$ cat config.mk
export PLATFORM = asap7
export DESIGN_NAME = muldiv_ctrl
export DESIGN_NICKNAME = d
export VERILOG_FILES = /design/src/rtl/muldiv_pkg.sv /design/src/rtl/muldiv_iter.sv /design/src/rtl/muldiv_ctrl.sv
export SDC_FILE = /design/constraint.sdc
export NUM_CORES = 1
export LEC_CHECK = 0
export BUFFER_PORTS_ARGS = -buffer_cell BUFx2_ASAP7_75t_R
export CORE_MARGIN = 1.2
export CORE_UTILIZATION = 56
export CORNER = WC
export DETAILED_ROUTE_END_ITERATION = 8
export PLACE_DENSITY_LB_ADDON = 0.25
export REMOVE_ABC_BUFFERS = 1
export SLEW_MARGIN = 10
export SYNTH_ARGS = -nofsm -noshare
export SYNTH_HDL_FRONTEND = slang
export SYNTH_HIERARCHICAL = 1
export SYNTH_MINIMUM_KEEP_SIZE = 0
export SYNTH_SLANG_ARGS = --single-unit
$ cat constraint.sdc
# times in ps, capacitances in fF
create_clock -name clk -period 865 [get_ports clk]
set_input_delay 86.5 -clock clk [delete_from_list [all_inputs] [get_ports clk]]
set_output_delay 86.5 -clock clk [all_outputs]
set_load 2 [all_outputs]
$ cat src/rtl/muldiv_pkg.sv
// Shared definitions for the HI/LO multiply/divide sequencer.
//  - op_e   : 3-bit HI/LO-class op codes as presented by ID/EX
//  - state_e: sequencer states (idle, iterate, sign-fix/writeback)
//  - helpers classifying op codes
package muldiv_pkg;

  typedef enum logic [2:0] {
    OP_MULT  = 3'd0,
    OP_MULTU = 3'd1,
    OP_DIV   = 3'd2,
    OP_DIVU  = 3'd3,
    OP_MTHI  = 3'd4,
    OP_MTLO  = 3'd5,
    OP_MFHI  = 3'd6,
    OP_MFLO  = 3'd7
  } op_e;

  typedef enum logic [1:0] {
    StIdle = 2'd0,
    StRun  = 2'd1,
    StFix  = 2'd2
  } state_e;

  // Ops that start an iterative mul/div sequence.
  function automatic logic is_iter_op(input op_e op);
    return (op == OP_MULT) || (op == OP_MULTU) || (op == OP_DIV) || (op == OP_DIVU);
  endfunction

  function automatic logic is_signed_op(input op_e op);
    return (op == OP_MULT) || (op == OP_DIV);
  endfunction

  function automatic logic is_div_op(input op_e op);
    return (op == OP_DIV) || (op == OP_DIVU);
  endfunction

endpackage

$ cat src/rtl/muldiv_iter.sv
// Per-step unsigned datapath for the mul/div sequencer.
// Holds a double-width accumulator {acc_hi, acc_lo} and the second operand.
//  Mul: acc_lo starts as the multiplier, each step conditionally adds the multiplicand
//       into acc_hi and shifts the whole pair right by one.
//  Div: acc_lo starts as the dividend and fills with quotient bits from the right;
//       acc_hi is the partial remainder (restoring shift-subtract).
// Ports:
//  clk, rst        clock, synchronous active-high reset
//  load            capture a_abs/b_abs and clear the partial register
//  step            perform one iteration
//  is_div          selects divide step (else multiply step)
//  a_abs, b_abs    unsigned operand magnitudes
//  acc_hi, acc_lo  accumulator (product, or remainder/quotient)
module muldiv_iter import muldiv_pkg::*; #(
  parameter int unsigned XLEN = 32
) (
  input  logic            clk,
  input  logic            rst,
  input  logic            load,
  input  logic            step,
  input  logic            is_div,
  input  logic [XLEN-1:0] a_abs,
  input  logic [XLEN-1:0] b_abs,
  output logic [XLEN-1:0] acc_hi,
  output logic [XLEN-1:0] acc_lo
);

  logic [XLEN-1:0] acc_hi_q, acc_hi_d;
  logic [XLEN-1:0] acc_lo_q, acc_lo_d;
  logic [XLEN-1:0] opb_q, opb_d;

  logic [XLEN:0]   mul_sum;
  logic [XLEN:0]   div_shift;
  logic [XLEN:0]   div_diff;

  always_comb begin
    // Multiply step: the add carry becomes the new top bit after the right shift.
    mul_sum   = {1'b0, acc_hi_q} + (acc_lo_q[0] ? {1'b0, opb_q} : '0);
    // Divide step: bring the next dividend bit into the partial remainder.
    div_shift = {acc_hi_q, acc_lo_q[XLEN-1]};
    div_diff  = div_shift - {1'b0, opb_q};
  end

  always_comb begin
    acc_hi_d = acc_hi_q;
    acc_lo_d = acc_lo_q;
    opb_d    = opb_q;
    if (load) begin
      acc_hi_d = '0;
      acc_lo_d = a_abs;
      opb_d    = b_abs;
    end else if (step) begin
      if (is_div) begin
        if (!div_diff[XLEN]) begin
          acc_hi_d = div_diff[XLEN-1:0];
          acc_lo_d = {acc_lo_q[XLEN-2:0], 1'b1};
        end else begin
          acc_hi_d = div_shift[XLEN-1:0];
          acc_lo_d = {acc_lo_q[XLEN-2:0], 1'b0};
        end
      end else begin
        acc_hi_d = mul_sum[XLEN:1];
        acc_lo_d = {mul_sum[0], acc_lo_q[XLEN-1:1]};
      end
    end
  end

  always_ff @(posedge clk) begin
    if (rst) begin
      acc_hi_q <= '0;
      acc_lo_q <= '0;
      opb_q    <= '0;
    end else begin
      acc_hi_q <= acc_hi_d;
      acc_lo_q <= acc_lo_d;
      opb_q    <= opb_d;
    end
  end

  assign acc_hi = acc_hi_q;
  assign acc_lo = acc_lo_q;

endmodule

$ cat src/rtl/muldiv_ctrl.sv
// HI/LO register owner and mul/div sequencer sitting beside the EX-stage ALU.
// Accepts one HI/LO-class op per cycle; MULT/MULTU/DIV/DIVU iterate one bit per cycle
// (XLEN run cycles plus one sign-fix cycle) and any HI/LO op meeting a busy unit stalls.
// Ports:
//  clk, rst        clock, synchronous active-high reset
//  op_valid, op    HI/LO-class op from ID/EX
//  flush           squash the op presented this cycle
//  src_a, src_b    rs / rt operand values
//  stall           op not accepted this cycle (unit busy)
//  busy            iteration in progress
//  rd_data         HI (MFHI) / LO (MFLO) when accepted, else 0
//  hi, lo          architectural HI / LO
module muldiv_ctrl import muldiv_pkg::*; #(
  parameter int unsigned XLEN = 32
) (
  input  logic            clk,
  input  logic            rst,
  input  logic            op_valid,
  input  logic [2:0]      op,
  input  logic            flush,
  input  logic [XLEN-1:0] src_a,
  input  logic [XLEN-1:0] src_b,
  output logic            stall,
  output logic            busy,
  output logic [XLEN-1:0] rd_data,
  output logic [XLEN-1:0] hi,
  output logic [XLEN-1:0] lo
);

  localparam int unsigned CntW = $clog2(XLEN + 1);

  state_e          state_q, state_d;
  logic [CntW-1:0] cnt_q, cnt_d;
  logic [XLEN-1:0] hi_q, hi_d;
  logic [XLEN-1:0] lo_q, lo_d;

  // Per-operation context captured at accept.
  logic            is_div_q, is_div_d;
  logic            res_neg_q, res_neg_d;    // product/quotient sign
  logic            rem_neg_q, rem_neg_d;    // remainder follows dividend sign
  logic            div_zero_q, div_zero_d;
  logic [XLEN-1:0] a_raw_q, a_raw_d;

  op_e             op_dec;
  logic            accept;
  logic            start;
  logic            a_neg, b_neg;
  logic [XLEN-1:0] a_abs, b_abs;
  logic [XLEN-1:0] acc_hi, acc_lo;
  logic [2*XLEN-1:0] prod_raw, prod_fix;
  logic [XLEN-1:0] quo_fix, rem_fix;

  assign op_dec = op_e'(op);
  assign busy   = (state_q != StIdle);
  assign stall  = op_valid & ~flush & busy;
  assign accept = op_valid & ~flush & ~stall;
  assign start  = accept & is_iter_op(op_dec);

  // Magnitudes for the unsigned datapath; signed ops negate negative operands.
  assign a_neg = is_signed_op(op_dec) & src_a[XLEN-1];
  assign b_neg = is_signed_op(op_dec) & src_b[XLEN-1];
  assign a_abs = a_neg ? ('0 - src_a) : src_a;
  assign b_abs = b_neg ? ('0 - src_b) : src_b;

  muldiv_iter #(
    .XLEN (XLEN)
  ) u_iter (
    .clk    (clk),
    .rst    (rst),
    .load   (start),
    .step   (state_q == StRun),
    .is_div (is_div_q),
    .a_abs  (a_abs),
    .b_abs  (b_abs),
    .acc_hi (acc_hi),
    .acc_lo (acc_lo)
  );

  // Sign correction applied in the fix cycle.
  always_comb begin
    prod_raw = {acc_hi, acc_lo};
    prod_fix = res_neg_q ? ('0 - prod_raw) : prod_raw;
    quo_fix  = res_neg_q ? ('0 - acc_lo) : acc_lo;
    rem_fix  = rem_neg_q ? ('0 - acc_hi) : acc_hi;
  end

  always_comb begin
    state_d    = state_q;
    cnt_d      = cnt_q;
    hi_d       = hi_q;
    lo_d       = lo_q;
    is_div_d   = is_div_q;
    res_neg_d  = res_neg_q;
    rem_neg_d  = rem_neg_q;
    div_zero_d = div_zero_q;
    a_raw_d    = a_raw_q;

    unique case (state_q)
      StIdle: begin
        if (start) begin
          state_d    = StRun;
          cnt_d      = CntW'(XLEN);
          is_div_d   = is_div_op(op_dec);
          res_neg_d  = a_neg ^ b_neg;
          rem_neg_d  = a_neg;
          div_zero_d = (src_b == '0);
          a_raw_d    = src_a;
        end else if (accept && op_dec == OP_MTHI) begin
          hi_d = src_a;
        end else if (accept && op_dec == OP_MTLO) begin
          lo_d = src_a;
        end
      end
      StRun: begin
        cnt_d = cnt_q - CntW'(1);
        if (cnt_q == CntW'(1)) begin
          state_d = StFix;
        end
      end
      StFix: begin
        state_d = StIdle;
        if (!is_div_q) begin
          hi_d = prod_fix[2*XLEN-1:XLEN];
          lo_d = prod_fix[XLEN-1:0];
        end else if (div_zero_q) begin
          // Divide by zero: no trap, fixed result regardless of signedness.
          hi_d = a_raw_q;
          lo_d = '1;
        end else begin
          hi_d = rem_fix;
          lo_d = quo_fix;
        end
      end
      default: state_d = StIdle;
    endcase
  end

  always_ff @(posedge clk) begin
    if (rst) begin
      state_q    <= StIdle;
      cnt_q      <= '0;
      hi_q       <= '0;
      lo_q       <= '0;
      is_div_q   <= 1'b0;
      res_neg_q  <= 1'b0;
      rem_neg_q  <= 1'b0;
      div_zero_q <= 1'b0;
      a_raw_q    <= '0;
    end else begin
      state_q    <= state_d;
      cnt_q      <= cnt_d;
      hi_q       <= hi_d;
      lo_q       <= lo_d;
      is_div_q   <= is_div_d;
      res_neg_q  <= res_neg_d;
      rem_neg_q  <= rem_neg_d;
      div_zero_q <= div_zero_d;
      a_raw_q    <= a_raw_d;
    end
  end

  always_comb begin
    rd_data = '0;
    if (accept && op_dec == OP_MFHI) begin
      rd_data = hi_q;
    end else if (accept && op_dec == OP_MFLO) begin
      rd_data = lo_q;
    end
  end

  assign hi = hi_q;
  assign lo = lo_q;

endmodule

=== Word level (Yosys, flattened, before mapping) ===
Cells that the tools add are included.

* Add/sub/neg operators: 8
* Equal/unequal tests: 16
* Mux-type cells: 30
* Bitwise gates (word level): 9
* Reduce and logical (&&, ||, !) cells: 22

{| class="wikitable"
|+ Operator list
! kind !! number
|-
| 32-bit two-way mux || 21
|-
| 32-bit one-hot mux with 2 select lines || 2
|-
| 1-bit by 32-bit subtractor with 32-bit output (first input constant) || 4
|-
| 64-bit two-way mux || 1
|-
| 1-bit by 64-bit subtractor with 64-bit output (first input constant) || 1
|-
| 32-bit by 33-bit adder with 33-bit output || 1
|-
| 33-bit by 32-bit subtractor with 33-bit output || 1
|-
| 32-bit zero test || 1
|-
| 3-bit == test (second input constant) || 4
|-
| 2-bit inequality test (second input constant) || 6
|-
| 6-bit one-hot mux with 2 select lines || 1
|-
| 2-bit nonzero test || 4
|-
| 1-bit bitwise AND || 6
|-
| 3-bit by 2-bit == test with 1-bit output (second input constant) || 2
|-
| 6-bit by 1-bit == test with 1-bit output (second input constant) || 1
|-
| 6-bit two-way mux || 1
|-
| 2-bit AND reduction || 3
|-
| 6-bit by 1-bit subtractor with 6-bit output (second input constant) || 1
|-
| 1-bit logical OR || 5
|-
| 1-bit logical AND || 4
|-
| 2-bit two-way mux || 2
|-
| 2-bit one-hot mux with 2 select lines || 1
|-
| 4-bit AND reduction || 1
|-
| 3-bit by 1-bit == test with 1-bit output (second input constant) || 1
|-
| 9 further kinds || 10
|}

* Register bits after elaboration: 204
* Output and inout bits: 98
* Logic and storage cells: 97

=== Longest topological paths before layout ===
Gate-level depths: netlist (run 1).

* Word-level depth: 10
* Depth in mapped cells: 19
* Mapped depth without buffers: 12

=== By module ===
Netlist (run 1), hierarchy kept.

{| class="wikitable"
|+ By module, submodules not included
! module !! times used !! cells each !! area an instance (um2) !! sequential area each (um2)
|-
| muldiv_iter || 1 || 1404 || 163.908 || 27.994
|-
| muldiv_ctrl || 1 || 1400 || 159.301 || 31.493
|}

=== Worst setup path after synthesis (run 1) ===
No wires, ideal clock.

* Path type: register -> register
* From: register u_iter.acc_lo_q[0], in the netlist u_iter/acc_lo[0]
* To: register u_iter.acc_hi_q[29], in the netlist u_iter/acc_hi[29]
* Arrival time: 899.0 ps
* Data required time: 837.4 ps
* Slack: -61.6 ps
* Stages on the path, launching flop included: 20
* Buffers on the path: 7
* Period minus slack after synthesis: 926.6 ps
* Cells stage by stage: DFFHQNx1 > BUFx2 > BUFx3 > BUFx3 > BUFx3 > BUFx2 > BUFx2 > OR2x2 > FAx1 > INVx1 > OA31x2 > AND4x1 > OA31x2 > OA31x2 > OA221x2 > OAI21x1 > AO21x1 > XOR2x2 > OA211x2 > BUFx2

* Cells in the longest elaborated chain, start to end: 3

{| class="wikitable"
|+ Ends and longest elaborated chain
! what !! line !! source
|-
| from (decl) || muldiv_iter.sv:29 || <nowiki>logic [XLEN-1:0] acc_lo_q, acc_lo_d;</nowiki>
|-
| from (signal assigned) || muldiv_iter.sv:75 || <nowiki>acc_lo_q <= acc_lo_d;</nowiki>
|-
| 32-bit two-way mux || muldiv_iter.sv:38 || <nowiki>mul_sum = {1'b0, acc_hi_q} + (acc_lo_q[0] ? {1'b0, opb_q} : '0);</nowiki>
|-
| 32-bit by 33-bit adder with 33-bit output || muldiv_iter.sv:38 ||
|-
| 32-bit two-way mux || muldiv_iter.sv:53 || <nowiki>if (is_div) begin</nowiki>
|-
| to (signal assigned) || muldiv_iter.sv:74 || <nowiki>acc_hi_q <= acc_hi_d;</nowiki>
|-
| to (decl) || muldiv_iter.sv:28 || <nowiki>logic [XLEN-1:0] acc_hi_q, acc_hi_d;</nowiki>
|}

Every way passes these cells.
A chain may end at the register's enable or synchronous reset.

=== Worst setup path in the final report (run 1) ===
* From: register u_iter.opb_q[0]
* To: register u_iter.acc_hi_q[10], in the netlist u_iter/acc_hi[10]

* Cells in the longest elaborated chain, start to end: 3

{| class="wikitable"
|+ Ends and longest elaborated chain
! what !! line !! source
|-
| from (decl) || muldiv_iter.sv:30 || <nowiki>logic [XLEN-1:0] opb_q, opb_d;</nowiki>
|-
| from (signal assigned) || muldiv_iter.sv:76 || <nowiki>opb_q <= opb_d;</nowiki>
|-
| 32-bit two-way mux / 33-bit by 32-bit subtractor with 33-bit output (equally long branches) || muldiv_iter.sv:38, muldiv_iter.sv:41 ||
|-
| 32-bit by 33-bit adder with 33-bit output / 32-bit two-way mux (equally long branches) || muldiv_iter.sv:38, muldiv_iter.sv:54 ||
|-
| 32-bit two-way mux * || muldiv_iter.sv:53 ||
|}

Every way passes the cells marked *; elsewhere a longest branch is shown, timed or not.

==> flow_summary.rst, run 1 <==
.. list-table::
   :header-rows: 1

   * - Metric
     - Value
   * - Result of the run
     - complete, no violations
   * - Final global-route overflow total
     - 0
   * - Clock latency of the later-clocked register in the worst-skew pair
     - ~130 ps
   * - Yosys synthesis warning count
     - 33
   * - Critical path required time
     - 980 ps
   * - Cell chosen for the clock root
     - BUFx8_ASAP7_75t_R
   * - Number of design rule violations left after detail routing
     - 0
   * - Flip-flop and latch count after synthesis
     - slightly above 200
   * - M4 wirelength from detailed routing
     - 975 µm
   * - Sequential area share after synthesis
     - 0.184
   * - I/O Buffers
     - 168
   * - Post-synthesis async set-or-reset flop share
     - 0
   * - Post-synthesis cell type count
     - between 40 and 50
   * - Number of CTS-inserted buffers
     - 15
   * - Worst slack at placement
     - 76.9 ps
   * - Top_reg_cell synth
     - DFFHQNx1_ASAP7_75t_R
   * - Overall fraction of global-route tracks in use
     - 0.139
   * - Max capacitance violation total
     - 0
   * - Layout cell share with drive strength beyond 1
     - 0.469
   * - Detailed-placement wirelength estimate
     - between 6000 and 7000 µm
   * - Transition at the pin with the smallest max-transition slack
     - 267 ps
   * - CP Class
     - flip-flop to flip-flop
   * - Max-slew violation count
     - 0
   * - Number of gates resized after cts
     - 0
   * - Overall power
     - 0.000747 W
   * - Static power due to leakage
     - 4450 nW
   * - Vias in the first global route
     - 22254
   * - Diode insertion count for antenna repair
     - 0
   * - CTS tree
     - done
   * - Layout-stage area growth over the synthesis result
     - 0.0541%
   * - Commonest non-fill, non-tap cell in the layout
     - OA211x2_ASAP7_75t_R
   * - Per-instance average area after synthesis
     - 0.115 µm²
   * - Die Outline Area
     - 698 µm²
   * - Syn Inst Count
     - 2804
   * - DRC marker count from the first detailed-route iteration
     - 646
   * - Clock-pin transition on the worst setup and hold timing paths
     - 24 ps
   * - Number of sinks driven by the clock tree
     - 204
   * - PnR worst setup slack
     - 66.8 ps
   * - Number of post-CTS setup repair buffers
     - 0
   * - Worst clock skew
     - 14.6 ps
   * - Post-CTS Hold Buffers
     - 0
   * - Highest net fanout along the worst path
     - 30
   * - Final min period
     - 798 ps
   * - Leading post-synthesis cells by cell area
     - DFFHQNx1_ASAP7_75t_R, XNOR2x2_ASAP7_75t_R, OA211x2_ASAP7_75t_R
   * - Most frequent cells in the layout
     - OA211x2_ASAP7_75t_R, NAND2x1_ASAP7_75t_R, BUFx2_ASAP7_75t_R, DFFHQNx1_ASAP7_75t_R, XNOR2x2_ASAP7_75t_R
   * - Post-Synthesis Cell Area
     - 323 µm²
   * - Number of core rows
     - 88
   * - First-pass iteration count of the detailed router
     - 4
   * - CTS H-tree depth
     - 1
   * - Total I/O pin count
     - 169
   * - Routed wire length
     - approximately 8500 µm
   * - Total via count after detailed routing
     - between 20000 and 30000
   * - Total placed cells including tap cells
     - 2838
   * - Number of vias per cell
     - 8.92
   * - Number of inserted filler cells in the final layout
     - ~3000
   * - Power density normalized to cell area
     - approximately 2300 nW/µm²
   * - Minimum hold slack
     - approximately 19 ps
   * - Routed length on M3
     - between 4000 and 5000 µm
   * - CP startpoint kind
     - flip-flop
   * - Library cell with the largest summed area after synthesis
     - DFFHQNx1_ASAP7_75t_R
   * - Critical path arrival
     - 913 ps
   * - Post-Layout Cell Count
     - 2864
   * - First-pass GRT wire length
     - 12500 µm
   * - Final Hold Violating Endpoints
     - 0
   * - Area taken by multi-input logic gates
     - 224 µm²
   * - Number of buffers on the longest clock path
     - 3
   * - Max VDD drop
     - 1.13 mV
   * - Post-layout utilization of the core
     - 0.568
   * - Pin count of the biggest net entering global routing
     - 76
   * - Number of endpoints failing setup at the final stage
     - 0
   * - Floorplan die width
     - around 26 µm
   * - Period utilisation layout
     - 0.923
   * - CP Capture Type
     - flip-flop
   * - Core Footprint
     - 570 µm²
   * - Routed length on M2
     - 2990 µm
   * - Setup repair after global routing missed its margin
     - no
   * - Max Clk Rate
     - ~1300 MHz
   * - Effective utilization at floorplan
     - 0.567
   * - Worst hold-check path type
     - input pin to flip-flop
   * - Net count, final
     - around 2800
   * - Weighted congestion reported at the end of routability-driven placement
     - roughly 0.63
   * - Proportion of netlist area held by the largest area contributor
     - 0.184
   * - Max-slew headroom at the worst pin
     - 0.164
   * - Sequential cell area
     - 59.5 µm²
   * - Antenna viol nets, final
     - 0
   * - Height of the chip
     - between 20 and 30 µm
   * - Drt wl/cell
     - 2.96 µm
==> registers in the layout, summed over array words and instances, names as in the netlist <==
name and flops:
div_zero_q 1, lo 32, res_neg_q 1, cnt_q 6, hi 32, rem_neg_q 1, a_raw_q 32, u_iter/acc_lo 32
u_iter/acc_hi 32, state_q 2, u_iter/opb_q 32, is_div_q 1
==> metrics by stage <==
stage	setup TNS (ps)	instance area, µm²
6_report	0	323
5_1_grt	0	323
4_1_cts	0	323
3_5_place_dp	0	317
3_3_place_gp	0	317
2_1_floorplan	-61340	293
==> routing by layer <==
| metal | track usage | part of all wire |
|---|---|---|
| M5 | 0.0297 | 0.033 |
| M2 | 0.315 | 0.35 |
| M3 | 0.296 | 0.50 |
| M6 | 0 | 0 |
| M7 | 0 | 0 |
| M4 | 0.0314 | 0.12 |
==> final timing paths <==
| path | cells past startpoint | endpoint | from | slack, ps |
|---|---|---|---|---|
| hold reg to reg | 1 | cnt_q[3]$_SDFFE_PP0P_ | cnt_q[3]$_SDFFE_PP0P_ | 99 |
| setup reg to reg | 13 | u_iter/acc_hi[10]$_SDFFE_PP0P_ | u_iter/opb_q[0]$_SDFFE_PP0P_ | 67 |
| hold / removal | 2 | a_raw_q[11]$_SDFFE_PP0P_ | src_a[11] | 19 |
| setup / recovery | 13 | u_iter/acc_hi[10]$_SDFFE_PP0P_ | u_iter/opb_q[0]$_SDFFE_PP0P_ | 67 |
==> where the power goes <==
part	internal (W)	leakage [nW]	total (W)	switching [W]
Sequential	0.000236	534	0.000251	0.0000146
Clock	0.000103	122	0.000193	0.0000903
Combinational	0.000148	3800	0.000303	0.000151
Total	0.000487	4450	0.000747	0.000256
==> cells in the mapped netlist, types with 57 or more instances <==
cell type,number
XNOR2x2_ASAP7_75t_R,193
AO21x1_ASAP7_75t_R,142
OR2x2_ASAP7_75t_R,67
INVx1_ASAP7_75t_R,198
NOR2x1_ASAP7_75t_R,124
XOR2x2_ASAP7_75t_R,73
BUFx2_ASAP7_75t_R,343
AND2x2_ASAP7_75t_R,144
DFFHQNx1_ASAP7_75t_R,204
OR3x1_ASAP7_75t_R,134
AND3x1_ASAP7_75t_R,57
OA21x2_ASAP7_75t_R,129
OR4x1_ASAP7_75t_R,66
OA211x2_ASAP7_75t_R,257
NAND2x1_ASAP7_75t_R,256
==> area by class of cell <==
cell class / count / area share
multi-input combinational: 1988 / 0.691
sequential: 204 / 0.184
timing repair buffer: 247 / 0.0574
inverter: 223 / 0.0326
clock buffer: 22 / 0.0166
tap: 176 / 0.0159
clock inverter: 4 / 0.00212
==> worst max-delay path, cell delays in order (launching register included) <==
cell and delay (ps):
DFFHQNx1_ASAP7_75t_R 109, INVx1_ASAP7_75t_R 38, AND2x2_ASAP7_75t_R 42, FAx1_ASAP7_75t_R 36, MAJx2_ASAP7_75t_R 55, MAJx2_ASAP7_75t_R 53
AOI21x1_ASAP7_75t_R 29, OA211x2_ASAP7_75t_R 60, OR2x2_ASAP7_75t_R 38, AO211x2_ASAP7_75t_R 128, BUFx6f_ASAP7_75t_R 69, AND2x2_ASAP7_75t_R 34
XNOR2x2_ASAP7_75t_R 54, OA21x2_ASAP7_75t_R 39
==> logic make-up (layout without fill, tap and decap cells) <==
logic type,after synthesis,count (layout),synth area share
AOI/OAI and AO/OA,782,782,0.289
xor gates and xnor gates,278,278,0.138
adders and majority gates,36,36,0.0151
buffers and inverters,612,496,0.124
DFF,204,204,0.184
and+or+nand+nor,892,892,0.249
(Power assumes the default switching activity.)
==> run 2: changes to the inputs <==
--- a/config.mk
+++ b/config.mk
@@ -7,7 +7,7 @@
 export LEC_CHECK = 0
 export BUFFER_PORTS_ARGS = -buffer_cell BUFx2_ASAP7_75t_R
 export CORE_MARGIN = 1.2
-export CORE_UTILIZATION = 56
+export CORE_UTILIZATION = 45
 export CORNER = WC
 export DETAILED_ROUTE_END_ITERATION = 8
 export PLACE_DENSITY_LB_ADDON = 0.25
==> run 2 against run 1 <==
Setup slack improved by 15 ps. Utilization decreased by 11 points. Flip-flop and latch count unchanged. Non-clock buffer count increased by 12. Final cell count increased by 2.8%. Maximum frequency increased by 1.9%. Sequential power about the same. Largest power group unchanged.
==> flow_summary.rst, run 2 (same netlist as run 1, synthesis figures left out) <==
.. list-table::
   :header-rows: 1

   * - Metric
     - Value
   * - Clock-pin transition on the worst setup and hold timing paths
     - 23 ps
   * - Number of buffers on the longest clock path
     - 3
   * - CTS tree
     - done
   * - Weighted congestion reported at the end of routability-driven placement
     - 0.610
   * - Result of the run
     - complete, no violations
   * - Cell chain of the critical path
     - INVx1 -> AND2x2 -> FAx1 -> MAJx2 -> MAJx2 -> AOI21x1 -> OA211x2 -> OR2x2 -> AO211x2 -> BUFx2 -> AOI21x1 -> AO221x1 -> OA211x2
   * - Diode insertion count for antenna repair
     - 0
   * - Largest stage delay on the critical path
     - 111 ps
   * - Pin count of the biggest net entering global routing
     - just under 70
   * - Total I/O pin count
     - between 150 and 200
   * - DRC marker count from the first detailed-route iteration
     - ~590
   * - Post-layout utilization of the core
     - 0.462
   * - Part of the total power dissipated in combinational logic
     - 0.402
   * - CTS H-tree depth
     - 1
   * - Max Clk Rate
     - 1280 MHz
   * - M4 wirelength from detailed routing
     - approximately 740 µm
   * - Max capacitance violation total
     - 0
   * - Post-CTS Hold Buffers
     - 0
   * - Overall fraction of global-route tracks in use
     - 0.117
   * - CP Capture Type
     - flip-flop
   * - Cell chosen for the clock root
     - BUFx8_ASAP7_75t_R
   * - Power density normalized to cell area
     - 2300 nW/µm²
   * - Number of post-CTS setup repair buffers
     - 0
   * - Number of inserted filler cells in the final layout
     - 3693
   * - Number of endpoints failing setup at the final stage
     - 0
   * - Routed length on M3
     - 4500 µm
   * - Routed wire length
     - a little under 9000 µm
   * - Transition at the pin with the smallest max-transition slack
     - about 260 ps
   * - Clk network pwr share
     - 0.265
   * - Max VDD drop
     - between 1.5 and 2 mV
   * - Number of sinks driven by the clock tree
     - slightly above 200
   * - I/O Buffers
     - 168
   * - Area taken by multi-input logic gates
     - 224 µm²
   * - Top sig layer
     - M5
   * - Die Outline Area
     - 853 µm²
   * - Routed length on M2
     - about 3200 µm
   * - Vias in the first global route
     - around 22000
   * - Worst hold-check path type
     - input pin to flip-flop
   * - Net count, final
     - about 2800
   * - Floorplan die width
     - 29.2 µm
   * - Final global-route overflow total
     - 0
   * - Antenna viol nets, final
     - 0
   * - Switching power summed over all nets
     - 0.000252 W
   * - Max-slew headroom at the worst pin
     - 0.193
   * - Detailed-placement wirelength estimate
     - roughly 6500 µm
   * - Worst clock skew
     - 11.2 ps
   * - Switching part of the total
     - 0.336
   * - Post-Layout Cell Count
     - slightly below 3000
   * - Core Footprint
     - 707 µm²
   * - Cell-internal power
     - 0.000495 W
   * - Clock latency of the later-clocked register in the worst-skew pair
     - 122 ps
   * - Layout-stage area growth over the synthesis result
     - 0.997%
   * - Height of the chip
     - 29.2 µm
   * - Layout cell share with drive strength beyond 1
     - 0.472
   * - Critical path arrival
     - 894 ps
   * - CP Class
     - flip-flop to flip-flop
   * - Total placed cells including tap cells
     - 2917
   * - First-pass GRT wire length
     - 12800 µm
   * - Final min period
     - 783 ps
   * - Static power due to leakage
     - approximately 4500 nW
   * - First-pass iteration count of the detailed router
     - 4
   * - Number of core rows
     - 98
   * - Number of CTS-inserted buffers
     - 15
   * - Max-slew violation count
     - 0
   * - PnR worst setup slack
     - about 80 ps
   * - Effective utilization at floorplan
     - 0.457
   * - Sequential cell area
     - ~60 µm²
   * - Total via count after detailed routing
     - 25148
   * - Number of gates resized after cts
     - 0
   * - Overall power
     - 0.000751 W
   * - Worst slack at placement
     - 95.9 ps
   * - Hold path start
     - src_a[11]
   * - Worst reg2reg startpoint
     - u_iter/opb_q[0]$_SDFFE_PP0P_
   * - CP startpoint kind
     - flip-flop
   * - Most frequent cells in the layout
     - OA211x2_ASAP7_75t_R, NAND2x1_ASAP7_75t_R, BUFx2_ASAP7_75t_R, DFFHQNx1_ASAP7_75t_R, XNOR2x2_ASAP7_75t_R
   * - Drt wl/cell
     - 2.96 µm
   * - Number of vias per cell
     - 8.54
   * - Post-place instance area
     - 320 µm²
   * - Setup repair after global routing missed its margin
     - no
   * - Reg-to-reg setup timing slack
     - 82 ps
   * - Number of design rule violations left after detail routing
     - 0
   * - Area of all placed cells without fillers
     - 326 µm²
   * - Period utilisation layout
     - 0.906
   * - Flop pwr share
     - 0.334
   * - Critical path launch point
     - u_iter/opb_q[0]$_SDFFE_PP0P_
   * - Highest net fanout along the worst path
     - 27
   * - Cell with the largest stage delay on the worst path
     - AO211x2_ASAP7_75t_R
   * - Final Hold Violating Endpoints
     - 0
   * - Critical path required time
     - around 1000 ps
   * - Commonest non-fill, non-tap cell in the layout
     - OA211x2_ASAP7_75t_R
==> run 2: worst paths after layout <==
check                                                     end  depth (start not counted)
worst max-delay path            u_iter/acc_hi[6]$_SDFFE_PP0P_                         13
worst min-delay path                 a_raw_q[11]$_SDFFE_PP0P_                          2
worst max register to register  u_iter/acc_hi[6]$_SDFFE_PP0P_                         13
worst min register to register          cnt_q[3]$_SDFFE_PP0P_                          1
==> run 2: power by group through the flow <==
stage | registers [W] | clock network, W | logic, W
CTS | 0.000251 | 0.000200 | 0.000299
global placement | 0.000258 | 0 | 0.000296
detailed placement | 0.000258 | 0 | 0.000298
finish | 0.000251 | 0.000199 | 0.000302
floorplan | 0.000260 | 0 | 0.000244
global route | 0.000251 | 0.000206 | 0.000312
==> run 2: worst max-delay path: cells and delay by family (launching register included) <==
family,cells,cell delay [ps]
compound gates,6,325
fa+ha+maj,3,143
buf+inv,2,110
flops,1,109
simple gates,2,80
==> run 2: area by class of cell <==
| class | count | area share |
|---|---|---|
| clock buffers | 23 | 0.0178 |
| clock inverters | 2 | 0.000625 |
| inverters | 223 | 0.0323 |
| multi-input cells | 1988 | 0.685 |
| flip-flops and latches | 204 | 0.182 |
| well taps | 246 | 0.0220 |
| repair buffers | 259 | 0.0601 |
==> run 2: per-stage QoR <==
| stage | setup TNS [ps] | hold slack [ps] |
|---|---|---|
| 6_report | 0 | 19.8 |
| 5_1_grt | 0 | 15.1 |
| 4_1_cts | 0 | 15.8 |
| 3_5_place_dp | 0 | 96.6 |
| 3_3_place_gp | 0 | 96.6 |
| 2_1_floorplan | -61340 | 77.8 |
==> run 2: per-layer routing <==
layer | up-vias | global-route usage
M2 | 14029 | 0.258
M7 | - | 0
M6 | 0 | 0
M5 | 0 | 0.0276
M3 | 1613 | 0.259
M1 | 9303 | -
M4 | 203 | 0.0202
==> run 3: changes to the inputs <==
--- a/config.mk
+++ b/config.mk
@@ -11,10 +11,7 @@
 export CORNER = WC
 export DETAILED_ROUTE_END_ITERATION = 8
 export PLACE_DENSITY_LB_ADDON = 0.25
-export REMOVE_ABC_BUFFERS = 1
 export SLEW_MARGIN = 10
 export SYNTH_ARGS = -nofsm -noshare
 export SYNTH_HDL_FRONTEND = slang
-export SYNTH_HIERARCHICAL = 1
-export SYNTH_MINIMUM_KEEP_SIZE = 0
 export SYNTH_SLANG_ARGS = --single-unit
==> constraint.sdc (replaced) <==
# times in ps, capacitances in fF
create_clock -name clk -period 910 [get_ports clk]
set_input_delay 91 -clock clk [delete_from_list [all_inputs] [get_ports clk]]
set_output_delay 91 -clock clk [all_outputs]
set_load 2 [all_outputs]
==> run 3 against run 2 <==
Final cell count is 2.2% lower. Largest cell class unchanged. Area after synthesis is 3.8% lower. Clock power is 7% lower. Highest routed layer is now M6. Non-clock buffer count is 4 lower. Via count is 0.80% lower.
==> flow_summary.rst, run 3 <==
.. list-table::
   :header-rows: 1

   * - Metric
     - Value
   * - Result of the run
     - complete, no violations
   * - CTS H-tree depth
     - 1
   * - First-pass GRT wire length
     - 12400 µm
   * - Final Hold Violating Endpoints
     - 0
   * - CP Capture Type
     - flip-flop
   * - Top cells by instance count after synthesis
     - BUFx2_ASAP7_75t_R, AO21x1_ASAP7_75t_R, NAND2x1_ASAP7_75t_R
   * - Cells on worst reg2reg path
     - 10
   * - Final global-route overflow total
     - 0
   * - Number of cells traversed by the worst hold path
     - 3
   * - Effective utilization at floorplan
     - 0.457
   * - Pin count of the biggest net entering global routing
     - 65
   * - Most numerous cell in the Yosys netlist
     - BUFx2_ASAP7_75t_R
   * - CP startpoint kind
     - flip-flop
   * - Max capacitance violation total
     - 0
   * - Max VDD drop
     - roughly 1.2 mV
   * - Detailed-placement wirelength estimate
     - 6340 µm
   * - Post-place instance area
     - roughly 310 µm²
   * - Cell chosen for the clock root
     - BUFx8_ASAP7_75t_R
   * - Proportion of netlist area held by the largest area contributor
     - 0.191
   * - Most frequent cells in the layout
     - AO21x1_ASAP7_75t_R, BUFx2_ASAP7_75t_R, NAND2x1_ASAP7_75t_R, OA211x2_ASAP7_75t_R, DFFHQNx1_ASAP7_75t_R
   * - Worst hold-check path type
     - input pin to flip-flop
   * - Layout-stage area growth over the synthesis result
     - 2.17%
   * - Antenna viol nets, final
     - 0
   * - Height of the chip
     - 28.7 µm
   * - Sequential cell area
     - 59.6 µm²
   * - Critical path arrival
     - 885 ps
   * - Overall fraction of global-route tracks in use
     - 0.116
   * - Largest stage delay on the critical path
     - 157 ps
   * - Sum of negative setup slack
     - 0 ps
   * - Post-synthesis cell type count
     - 42
   * - Clock latency of the later-clocked register in the worst-skew pair
     - roughly 130 ps
   * - Number of endpoints failing setup at the final stage
     - 0
   * - Drt wl/cell
     - 2.92 µm
   * - Highest net fanout along the worst path
     - 27
   * - Static power due to leakage
     - around 4400 nW
   * - Final min period
     - about 800 ps
   * - Cell chain of the critical path
     - XNOR2x2 -> AND2x2 -> AND3x1 -> AND2x2 -> OA31x2 -> OA31x2 -> OR2x2 -> AND4x1 -> XNOR2x2 -> AOI211x1
   * - Power density normalized to cell area
     - 2230 nW/µm²
   * - First-pass iteration count of the detailed router
     - 4
   * - Core Footprint
     - 680 µm²
   * - DRC marker count from the first detailed-route iteration
     - just under 600
   * - Layout cell share with drive strength beyond 1
     - 0.459
   * - Worst clock skew
     - roughly 13 ps
   * - Area taken by multi-input logic gates
     - 218 µm²
   * - Setup repair after global routing missed its margin
     - no
   * - Number of inserted filler cells in the final layout
     - 3578
   * - Routed wire length
     - 8420 µm
   * - Max-slew violation count
     - 0
   * - Flip-flop and latch count after synthesis
     - approximately 200
   * - Number of post-CTS setup repair buffers
     - 0
   * - CTS tree
     - done
   * - Post-synth net total
     - 2781
   * - Post-synthesis async set-or-reset flop share
     - 0
   * - Post-CTS Hold Buffers
     - 0
   * - Number of buffers on the longest clock path
     - 3
   * - Transition at the pin with the smallest max-transition slack
     - 264 ps
   * - Number of gates resized after cts
     - 0
   * - Area of all placed cells without fillers
     - 318 µm²
   * - Post-Synthesis Cell Area
     - 311 µm²
   * - Commonest non-fill, non-tap cell in the layout
     - AO21x1_ASAP7_75t_R
   * - Leading post-synthesis cells by cell area
     - DFFHQNx1_ASAP7_75t_R, XNOR2x2_ASAP7_75t_R, BUFx2_ASAP7_75t_R
   * - Number of design rule violations left after detail routing
     - 0
   * - Critical path required time
     - 1006 ps
   * - Diode insertion count for antenna repair
     - 0
   * - Per-instance average area after synthesis
     - 0.115 µm²
   * - Library cell with the largest summed area after synthesis
     - DFFHQNx1_ASAP7_75t_R
   * - Syn Inst Count
     - between 2000 and 3000
   * - I/O Buffers
     - 168
   * - Number of core rows
     - 96
   * - Number of sinks driven by the clock tree
     - 204
   * - Cell with the largest stage delay on the worst path
     - DFFHQNx1_ASAP7_75t_R
   * - Total I/O pin count
     - 169
   * - Max-slew headroom at the worst pin
     - 0.177
   * - Sequential area share after synthesis
     - 0.191
   * - Clock-pin transition on the worst setup and hold timing paths
     - around 24 ps
   * - Net count, final
     - between 2000 and 3000
   * - Yosys synthesis warning count
     - 1
   * - Die Outline Area
     - 823 µm²
   * - Top_reg_cell synth
     - DFFHQNx1_ASAP7_75t_R
   * - Number of CTS-inserted buffers
     - 15
   * - Total via count after detailed routing
     - around 25000
   * - Period utilisation layout
     - 0.867
   * - Number of vias per cell
     - between 8 and 9
   * - Weighted congestion reported at the end of routability-driven placement
     - 0.596
   * - Floorplan die width
     - about 29 µm
   * - Max Clk Rate
     - 1270 MHz
   * - Vias in the first global route
     - between 20000 and 25000
   * - CP Class
     - flip-flop to flip-flop
   * - Post-layout utilization of the core
     - 0.467
-- run 3: path summary, 6_finish.rpt --
path	slack, ps	from	end
worst max-delay path	121	u_iter.acc_hi[23]$_SDFFE_PP0P_	u_iter.acc_hi[29]$_SDFFE_PP0P_
worst min-delay path	10	src_b[30]	div_zero_q$_SDFFE_PP0P_
worst min register to register	87	a_raw_q[18]$_SDFFE_PP0P_	a_raw_q[18]$_SDFFE_PP0P_
worst max register to register	121	u_iter.acc_hi[23]$_SDFFE_PP0P_	u_iter.acc_hi[29]$_SDFFE_PP0P_
-- run 3: power by group --
| group | switching [W] | internal, W | leakage [nW] | total [W] |
|---|---|---|---|---|
| combinational | 0.000130 | 0.000146 | 3730 | 0.000279 |
| sequential | 0.0000186 | 0.000225 | 538 | 0.000244 |
| clock | 0.0000854 | 0.0000995 | 123 | 0.000185 |
-- run 3: layer usage --
metal  part of all wire  track usage  routed length (µm)
M7                    0            0                   0
M6              0.00095            0                   8
M5                0.018       0.0142                 152
M4                 0.11       0.0284                 891
M3                 0.48        0.239                4080
M2                 0.39        0.282                3290
-- run 3: critical path: cells and delay by family, from the launching register on --
kind            cells  cell delay (ps)
compound gates      3              121
flops               1              157
simple gates        5              340
xor+xnor            2              139
-- run 3: per-stage QoR --
step / setup slack (ps) / instances / total power [W] / hold WS [ps]
CTS: 125 / 2877 / 0.000706 / 4.53
floorplan: 7.17 / 2708 / 0.000492 / 81.4
finish: 121 / 2879 / 0.000708 / 10.0
global route: 108 / 2879 / 0.000726 / 4.96
detailed placement: 65.1 / 2851 / 0.000526 / 84.4
global placement: 69.2 / 2851 / 0.000525 / 86.9
-- run 3: kinds of logic (layout without fill, tap and decap cells) --
kind of cell	Yosys count	count (layout)	share of synthesized area
AOI/OAI and AO/OA	845	845	0.309
xor gates and xnor gates	257	257	0.133
adders and majority gates	39	39	0.0169
buffers and inverters	526	456	0.107
DFF	204	204	0.191
and+or+nand+nor	837	837	0.244
-- run 3: layout make-up --
cell class | instances | area share
clock buffer | 21 | 0.0171
clock inverter | 5 | 0.00147
inverter | 175 | 0.0245
multi-input combinational | 1978 | 0.687
sequential | 204 | 0.188
tap | 241 | 0.0221
timing repair buffer | 255 | 0.0603
